## config.mk

```make
export PLATFORM = ihp-sg13g2
export DESIGN_NAME = seq_magnitude_comparator
export DESIGN_NICKNAME = d
export VERILOG_FILES = /design/src/rtl/cmp_pkg.sv /design/src/rtl/chunk_compare.sv /design/src/rtl/seq_magnitude_comparator.sv
export SDC_FILE = /design/constraint.sdc
export NUM_CORES = 1
export LEC_CHECK = 0
export BUFFER_PORTS_ARGS = -buffer_cell sg13g2_buf_2
export CORE_MARGIN = 25
export CORE_UTILIZATION = 60
export DETAILED_ROUTE_END_ITERATION = 6
export PLACE_DENSITY = 0.86
export SLEW_MARGIN = 10
export SYNTH_ARGS = -nofsm -noshare
export SYNTH_HDL_FRONTEND = slang
export SYNTH_SLANG_ARGS = --single-unit
```

## constraint.sdc

```tcl
create_clock -name clk -period 1.4 [get_ports clk]
set_input_delay 0.07 -clock clk [delete_from_list [all_inputs] [get_ports clk]]
set_output_delay 0.07 -clock clk [all_outputs]
set_load 0.01 [all_outputs]
```

## src/rtl/cmp_pkg.sv

```systemverilog
// Shared types and helpers for the sequential magnitude comparator.
// Flag vectors are ordered {lt, eq, gt}; index them with LT/EQ/GT.
package cmp_pkg;

  typedef enum logic {
    IDLE = 1'b0,
    RUN  = 1'b1
  } state_t;

  localparam int LT = 2;
  localparam int EQ = 1;
  localparam int GT = 0;

  // Operands must split into a whole number of chunks.
  function automatic bit width_ok(input int width, input int bpc);
    return (width >= 2) && (bpc >= 1) && (bpc <= width) && ((width % bpc) == 0);
  endfunction

endpackage

```

## src/rtl/chunk_compare.sv

```systemverilog
// Unsigned compare of one BITS_PER_CYCLE-wide chunk of each operand.
// Purely combinational; exactly one of lt/eq/gt is high.
module chunk_compare #(
  parameter int BITS_PER_CYCLE = 1
) (
  input  logic [BITS_PER_CYCLE-1:0] x,
  input  logic [BITS_PER_CYCLE-1:0] y,
  output logic                      lt,
  output logic                      eq,
  output logic                      gt
);

  assign lt = (x < y);
  assign eq = (x == y);
  assign gt = (x > y);

endmodule

```

## src/rtl/seq_magnitude_comparator.sv

```systemverilog
// Multi-cycle MSB-chunk-first magnitude comparator with early termination.
// Optional two's-complement mode is enabled by defining CMP_SIGNED_EN.
module seq_magnitude_comparator
  import cmp_pkg::*;
#(
  parameter int WIDTH          = 8,
  parameter int BITS_PER_CYCLE = 1
) (
  input  logic             clk,
  input  logic             rst_n,
  input  logic             start,
  input  logic [WIDTH-1:0] a,
  input  logic [WIDTH-1:0] b,
`ifdef CMP_SIGNED_EN
  input  logic             sign_mode,
`endif
  output logic             busy,
  output logic             done,
  output logic             lt,
  output logic             eq,
  output logic             gt
);

  localparam int N     = WIDTH / BITS_PER_CYCLE;
  localparam int CNT_W = (N > 1) ? $clog2(N) : 1;

  if (!width_ok(WIDTH, BITS_PER_CYCLE)) begin : g_bad_cfg
    $error("seq_magnitude_comparator: WIDTH must be >= 2 and a multiple of BITS_PER_CYCLE");
  end

  state_t             state, state_nxt;
  logic [WIDTH-1:0]   sh_a, sh_a_nxt;
  logic [WIDTH-1:0]   sh_b, sh_b_nxt;
  logic [CNT_W-1:0]   cnt, cnt_nxt;
  logic [2:0]         flags, flags_nxt;
  logic               done_nxt;
  logic               busy_nxt;
  logic [WIDTH-1:0]   a_ld, b_ld;
  logic               c_lt, c_eq, c_gt;

  // Flipping both sign bits maps two's-complement order onto unsigned order.
  always_comb begin
    a_ld = a;
    b_ld = b;
`ifdef CMP_SIGNED_EN
    if (sign_mode) begin
      a_ld[WIDTH-1] = ~a[WIDTH-1];
      b_ld[WIDTH-1] = ~b[WIDTH-1];
    end
`endif
  end

  chunk_compare #(
    .BITS_PER_CYCLE(BITS_PER_CYCLE)
  ) u_chunk (
    .x  (sh_a[WIDTH-1 -: BITS_PER_CYCLE]),
    .y  (sh_b[WIDTH-1 -: BITS_PER_CYCLE]),
    .lt (c_lt),
    .eq (c_eq),
    .gt (c_gt)
  );

  // NOTE: every output of this block gets a default first so no path can infer a latch.
  always_comb begin
    state_nxt = state;
    sh_a_nxt  = sh_a;
    sh_b_nxt  = sh_b;
    cnt_nxt   = cnt;
    flags_nxt = flags;
    done_nxt  = 1'b0;

    case (state)
      IDLE: begin
        if (start) begin
          sh_a_nxt  = a_ld;
          sh_b_nxt  = b_ld;
          cnt_nxt   = CNT_W'(N - 1);
          state_nxt = RUN;
        end
      end
      RUN: begin
        if (!c_eq) begin
          flags_nxt     = '0;
          flags_nxt[LT] = c_lt;
          flags_nxt[GT] = c_gt;
          done_nxt      = 1'b1;
          state_nxt     = IDLE;
        end else if (cnt == '0) begin
          flags_nxt     = '0;
          flags_nxt[EQ] = 1'b1;
          done_nxt      = 1'b1;
          state_nxt     = IDLE;
        end else begin
          sh_a_nxt = sh_a << BITS_PER_CYCLE;
          sh_b_nxt = sh_b << BITS_PER_CYCLE;
          cnt_nxt  = cnt - CNT_W'(1);
        end
      end
      default: state_nxt = IDLE;
    endcase

    busy_nxt = (state_nxt == RUN);
  end

  // NOTE: state uses non-blocking assignments so every register samples pre-edge values.
  // NOTE: the operand shift registers are reset too; they are few flops and a known value eases debug.
  always_ff @(posedge clk or negedge rst_n) begin
    if (!rst_n) begin
      state <= IDLE;
      sh_a  <= '0;
      sh_b  <= '0;
      cnt   <= '0;
      flags <= '0;
      done  <= 1'b0;
      busy  <= 1'b0;
    end else begin
      state <= state_nxt;
      sh_a  <= sh_a_nxt;
      sh_b  <= sh_b_nxt;
      cnt   <= cnt_nxt;
      flags <= flags_nxt;
      done  <= done_nxt;
      busy  <= busy_nxt;
    end
  end

  assign lt = flags[LT];
  assign eq = flags[EQ];
  assign gt = flags[GT];

endmodule

```

==> results.py, run 1 <==
metrics = {
    "power_and_ir_drop": {
        "p_total_mw": 2.66,
        "power_leakage_nw": 82.8,
        "power_density_mw_per_mm2": 1020,
        "vdd_drop_max_mv": 8.62,
    },
    "drt": {
        "routed_wl_microns": 4340,
        "first_pass_iters": 4,
        "wl_per_cell_microns": 23.4,
        "viasPerCell": 6.54,
        "via_count": 1210,
        "drc": 0,
        "drt_iter0_drc": 87,
        "ant_nets": 0,
    },
    "timing": {
        "setup_viol": 0,
        "worst_slack_ns": 0.163,
        "report.final.slew_viol_count": 0,
        "min_period_ns": 1.24,
        "finalHoldViolCount": 0,
        "fin_skew_ns": 0.0128,
        "drv_fanout": 0,
        "clock.fmax_mhz": 808,
        "tightest_slew_ns": 0.256,
        "max-slew-margin-rel_pct": 89.8,
        "rsz0062_at_grt": "no",
        "timing.final.crit_share_pct": 88.3,
        "finalSetupTns_ns": 0,
        "hold_ws_ns": 0.0683,
    },
    "place": {
        "portBuffers": 23,
        "gp_congestion": 0.509,
        "post-place-ws_ns": 0.221,
        "numPlacedInstances": 180,
        "dp.final_hpwl_microns": 3350,
        "placed_cell_area_sq_mm": 0.00257,
    },
    "worst_hold_path": {
        "hp-class": "in2async",
    },
    "cells_and_area": {
        "mostFrequentLayoutCells": "buf_2 (28), dfrbpq_1 (24), o21ai_1 (22)",
        "insertedDiodeCount": 0,
        "instances_no_fill": 185,
        "post-route-util_pct": 70.3,
        "syn2layout_area_growth_pct": 12.4,
        "fin_nets": 206,
        "finalInstanceArea_sq_mm": 0.00261,
        "drive_above_1_share_pct": 16.8,
        "final_common_cell": "buf_2",
    },
    "cts": {
        "clock-sinks": 24,
        "cts_resized": 0,
        "cts_hold_buffers": 0,
        "cts_setup_buffers": 0,
        "htreeDepth": 2,
        "cts_buffer_depth": 2,
        "cts.clk_slew.worst_paths_ns": 0.07,
        "cts_tree": "built",
        "cts_made_buffers": 5,
        "clk_latency_ns": 0.20,
        "cts_root_buf": "buf_2",
    },
    "synthesis": {
        "synth-seq-area-share_pct": 50.6,
        "avgSynthCellArea_sq_um": 15.6,
        "yosys_warnings": 1,
        "syn_area_sq_mm": 0.00232,
        "synth_cell_types": 22,
        "ys_seq_elements": 24,
        "syn_nets": 168,
        "syn_inst": 149,
    },
    "worst_setup_path": {
        "critPathKind": "reg2reg",
        "worstPathRequired_ns": 1.47,
        "rr_worst_depth": 5,
        "end_kind": "register",
        "ff2ff_setup_slack_ns": 0.16,
        "cp_max_fo": 8,
        "critPathArrivalTime_ns": 1.30,
        "r2r-end": "sh_a[4]$_DFFE_PN0P_",
        "r2r_start": "sh_b[7]$_DFFE_PN0P_",
        "start_kind": "register",
    },
    "floorplan": {
        "die_y_microns": 112,
        "core_area_sq_mm": 0.00372,
        "dieArea_sq_mm": 0.0126,
        "rows": 16,
        "tapCellCount": 0,
        "io_pins": 24,
        "die_x_microns": 112,
        "start_util_pct": 62.5,
    },
    "global_route": {
        "grt_pass1_vias": 1124,
        "grt_max_degree": 9,
        "grt_pass1_wl_microns": 7060,
        "grt-ovfl-total": 0,
        "antenna_found_initial": 0,
        "grt_usage_pct": 5.14,
    },
    "run": {
        "cap_violations": 0,
    },
    "outcome": {
        "status": "finished, final reports clean",
    },
}
## cells in the mapped netlist
library cell | n | area, sq um
a21o_1 | 1 | 12.7
a21oi_1 | 19 | 172
a221oi_1 | 3 | 43.5
a22oi_1 | 15 | 163
buf_1 | 8 | 58.1
buf_4 | 1 | 14.5
buf_8 | 1 | 23.6
dfrbpq_1 | 24 | 1180
inv_1 | 7 | 38.1
nand2_1 | 15 | 109
nand2b_1 | 13 | 118
nand2b_2 | 1 | 14.5
nand3_1 | 3 | 27.2
nor2_1 | 5 | 36.3
nor2_2 | 1 | 10.9
nor2b_1 | 3 | 27.2
nor3_1 | 3 | 27.2
nor3_2 | 1 | 16.3
o21ai_1 | 22 | 200
or2_1 | 1 | 9.07
or3_1 | 1 | 12.7
xor2_1 | 1 | 14.5
## routing by layer
layer	up-vias	global-route usage [%]	part of all wire (%)	wire length, microns
Metal5	-	0	0.51	22
Metal4	2	0	3.4	148
Metal3	33	7.57	41	1790
Metal2	556	13.8	55	2380
Metal1	619	-	-	-
## logic make-up after synthesis
family / count (synthesis) / synth area share [%]
AO/OA/AOI/OAI: 60 / 25.4
AND/OR/NAND/NOR: 47 / 17.6
XOR/XNOR: 1 / 0.625
buffers and inverters: 17 / 5.78
flip-flops: 24 / 50.6
## worst max path at each step
| stage | start | to | slack (ns) | cells past startpoint |
|---|---|---|---|---|
| after floorplan | sh_b[7]$_DFFE_PN0P_ | sh_a[6]$_DFFE_PN0P_ | 0.46 | 5 |
| after global placement | sh_b[7]$_DFFE_PN0P_ | sh_a[3]$_DFFE_PN0P_ | 0.26 | 5 |
| after detailed placement | sh_b[7]$_DFFE_PN0P_ | sh_a[4]$_DFFE_PN0P_ | 0.22 | 5 |
| final | sh_b[7]$_DFFE_PN0P_ | sh_a[4]$_DFFE_PN0P_ | 0.16 | 5 |
| after CTS | sh_b[7]$_DFFE_PN0P_ | sh_a[4]$_DFFE_PN0P_ | 0.17 | 5 |
| after global routing | sh_b[7]$_DFFE_PN0P_ | sh_a[4]$_DFFE_PN0P_ | 0.05 | 5 |
## where the power goes
part           switching (mW)  total (mW)  internal [mW]
Clock                   0.136       0.208         0.0716
Sequential              0.185        1.53           1.34
Combinational           0.545       0.928          0.383
## registers in the layout (all words and copies together) (netlist names)
| name | flops |
|---|---|
| sh_b | 8 |
| flags | 3 |
| cnt | 3 |
| sh_a | 8 |
| state | 1 |
| done | 1 |
## layout make-up
cell class	instances	area (sq um)
Timing Repair Buffer	41	339
Clock buffer	5	45.4
Sequential cell	24	1180
Inverter	7	38.1
Fill cell	184	1100
Multi-Input combinational cell	108	1010
## critical path, stage by stage, from the launching register on
cell and delay (ns):
dfrbpq_1 0.27, xor2_1 0.28, nand2b_2 0.21, buf_1 0.18, nand2_1 0.08, a22oi_1 0.10
(Power assumes the default switching activity.)
==> run 2, diff against run 1 <==
==> constraint.sdc (replaced) <==
create_clock -name clk -period 1.4 [get_ports clk]
set_input_delay 0.42 -clock clk [delete_from_list [all_inputs] [get_ports clk]]
set_output_delay 0.42 -clock clk [all_outputs]
set_load 0.01 [all_outputs]
==> run 2 against run 1 <==
Power is 0.12% higher. Flip-flop and latch count stayed put. Combinational power is 0.9% higher. Design area is 0.14% lower. Sequential share of layout area is 0.063 points higher. First-iteration DRC count is 47% higher. Maximum frequency is 0.74% lower. Clock-buffer cell count stayed put. Sequential power hardly changed. Routed wire length is 1.8% higher. Setup slack worse by 0.0093 ns. Critical endpoint unchanged. Largest power group unchanged.
==> results.py, run 2 (synthesized netlist as in run 1, its figures left out) <==
metrics = {
    "outcome": {
        "status": "finished, final reports clean",
    },
    "power_and_ir_drop": {
        "power_density_mw_per_mm2": 1020,
        "p_total_mw": 2.67,
        "vdd_drop_max_mv": 13.4,
        "power_leakage_nw": 81.7,
    },
    "place": {
        "post-place-ws_ns": 0.209,
        "gp_congestion": 0.509,
        "portBuffers": 23,
        "numPlacedInstances": 179,
        "dp.final_hpwl_microns": 3470,
    },
    "drt": {
        "ant_nets": 0,
        "first_pass_iters": 4,
        "drt_iter0_drc": 128,
        "viasPerCell": 6.61,
        "drc": 0,
        "wl_per_cell_microns": 24.0,
        "via_count": 1216,
        "routed_wl_microns": 4420,
    },
    "timing": {
        "min_period_ns": 1.25,
        "report.final.slew_viol_count": 0,
        "tightest_slew_ns": 0.256,
        "drv_fanout": 0,
        "finalSetupTns_ns": 0,
        "worst_slack_ns": 0.154,
        "rsz0062_at_grt": "no",
        "finalHoldViolCount": 0,
        "fin_skew_ns": 0.00699,
        "setup_viol": 0,
        "timing.final.crit_share_pct": 89.0,
        "clock.fmax_mhz": 802,
        "max-slew-margin-rel_pct": 89.8,
    },
    "floorplan": {
        "core_area_sq_mm": 0.00372,
        "rows": 16,
        "start_util_pct": 62.5,
        "io_pins": 24,
        "dieArea_sq_mm": 0.0126,
        "die_x_microns": 112,
        "die_y_microns": 112,
        "tapCellCount": 0,
    },
    "worst_setup_path": {
        "worstPathRequired_ns": 1.47,
        "cp_top_family": "simple AND/OR/NAND/NOR gates",
        "cp.depth": 5,
        "cp_max_fo": 8,
        "start_kind": "register",
        "ff2ff_setup_slack_ns": 0.15,
        "crit_chain": "xor2_1, nand2b_2, buf_1, nand2_1, a22oi_1",
        "worst-path-buf-inv": 1,
        "cpPeakStageDelay_ns": 0.27,
        "rr_worst_depth": 5,
        "end_kind": "register",
        "slowest_stage": "xor2_1",
        "critPathKind": "reg2reg",
        "critPathArrivalTime_ns": 1.31,
    },
    "cts": {
        "htreeDepth": 2,
        "cts_buffer_depth": 2,
        "cts_hold_buffers": 0,
        "cts_made_buffers": 5,
        "cts_setup_buffers": 0,
        "cts_resized": 0,
        "clock-sinks": 24,
        "cts.clk_slew.worst_paths_ns": 0.07,
        "clk_latency_ns": 0.20,
        "cts_root_buf": "buf_2",
        "cts_tree": "built",
    },
    "cells_and_area": {
        "instances_no_fill": 184,
        "nFillCells": 188,
        "insertedDiodeCount": 0,
        "final_common_cell": "buf_2",
        "syn2layout_area_growth_pct": 12.3,
        "drive_above_1_share_pct": 17.9,
        "fin_nets": 205,
        "post-route-util_pct": 70.2,
        "largestRegisters": "sh_a (8), sh_b (8)",
        "mostFrequentLayoutCells": "buf_2 (30), dfrbpq_1 (24), o21ai_1 (22)",
    },
    "global_route": {
        "grt-ovfl-total": 0,
        "antenna_found_initial": 0,
        "grt_pass1_vias": 1172,
        "grt_usage_pct": 5.11,
        "grt_pass1_wl_microns": 7140,
        "grt_max_degree": 9,
    },
    "worst_hold_path": {
        "min_path_cells": 2,
        "hp-class": "reg2reg",
    },
    "run": {
        "cap_violations": 0,
    },
}
## run 2: cell types whose count changed in the layout (fill, tap and decap cells not counted), sizes merged
cell  change
buf       -1
## run 2: report_power, final
part           switching [mW]  total (mW)  internal (mW)
sequential              0.177        1.52           1.34
clock                   0.139       0.211         0.0717
combinational           0.564       0.936          0.372
## run 2: path summary, 6_finish.rpt
kind / start / to
worst min register to register: flags[1]$_DFFE_PN0P_ / flags[1]$_DFFE_PN0P_
worst max-delay path: sh_b[7]$_DFFE_PN0P_ / sh_a[4]$_DFFE_PN0P_
worst max register to register: sh_b[7]$_DFFE_PN0P_ / sh_a[4]$_DFFE_PN0P_
max in group asynchronous: rst_n / sh_a[7]$_DFFE_PN0P_
worst min-delay path: flags[1]$_DFFE_PN0P_ / flags[1]$_DFFE_PN0P_
min in group asynchronous: rst_n / sh_b[3]$_DFFE_PN0P_
## run 2: stage by stage
step	hold slack, ns	instance area (sq um)
6_report	0.298	2610
5_1_grt	0.330	2610
4_1_cts	0.303	2610
3_5_place_dp	0.285	2560
3_3_place_gp	0.283	2560
2_1_floorplan	0.283	2320
## run 2: routing by layer
layer	track usage (%)	part of all wire (%)	up-vias	routed length, microns
Metal1	-	-	618	-
Metal2	13.5	53	545	2340
Metal3	7.33	42	53	1840
Metal4	0.458	5.4	0	237
Metal5	0	0	-	0
## run 2: area by class of cell
cell class                      instances  area [sq um]  share of cell area (%)
Multi-Input combinational cell        108          1010                    38.9
Sequential cell                        24          1180                    45.1
Timing Repair Buffer                   40           336                    12.9
Inverter                                7          38.1                    1.46
Clock buffer                            5          45.4                    1.74
## run 2: worst register-to-register path: stages (launching register included)
cell and delay, ns:
dfrbpq_1 0.26, xor2_1 0.27, nand2b_2 0.21, buf_1 0.18, nand2_1 0.08, a22oi_1 0.11
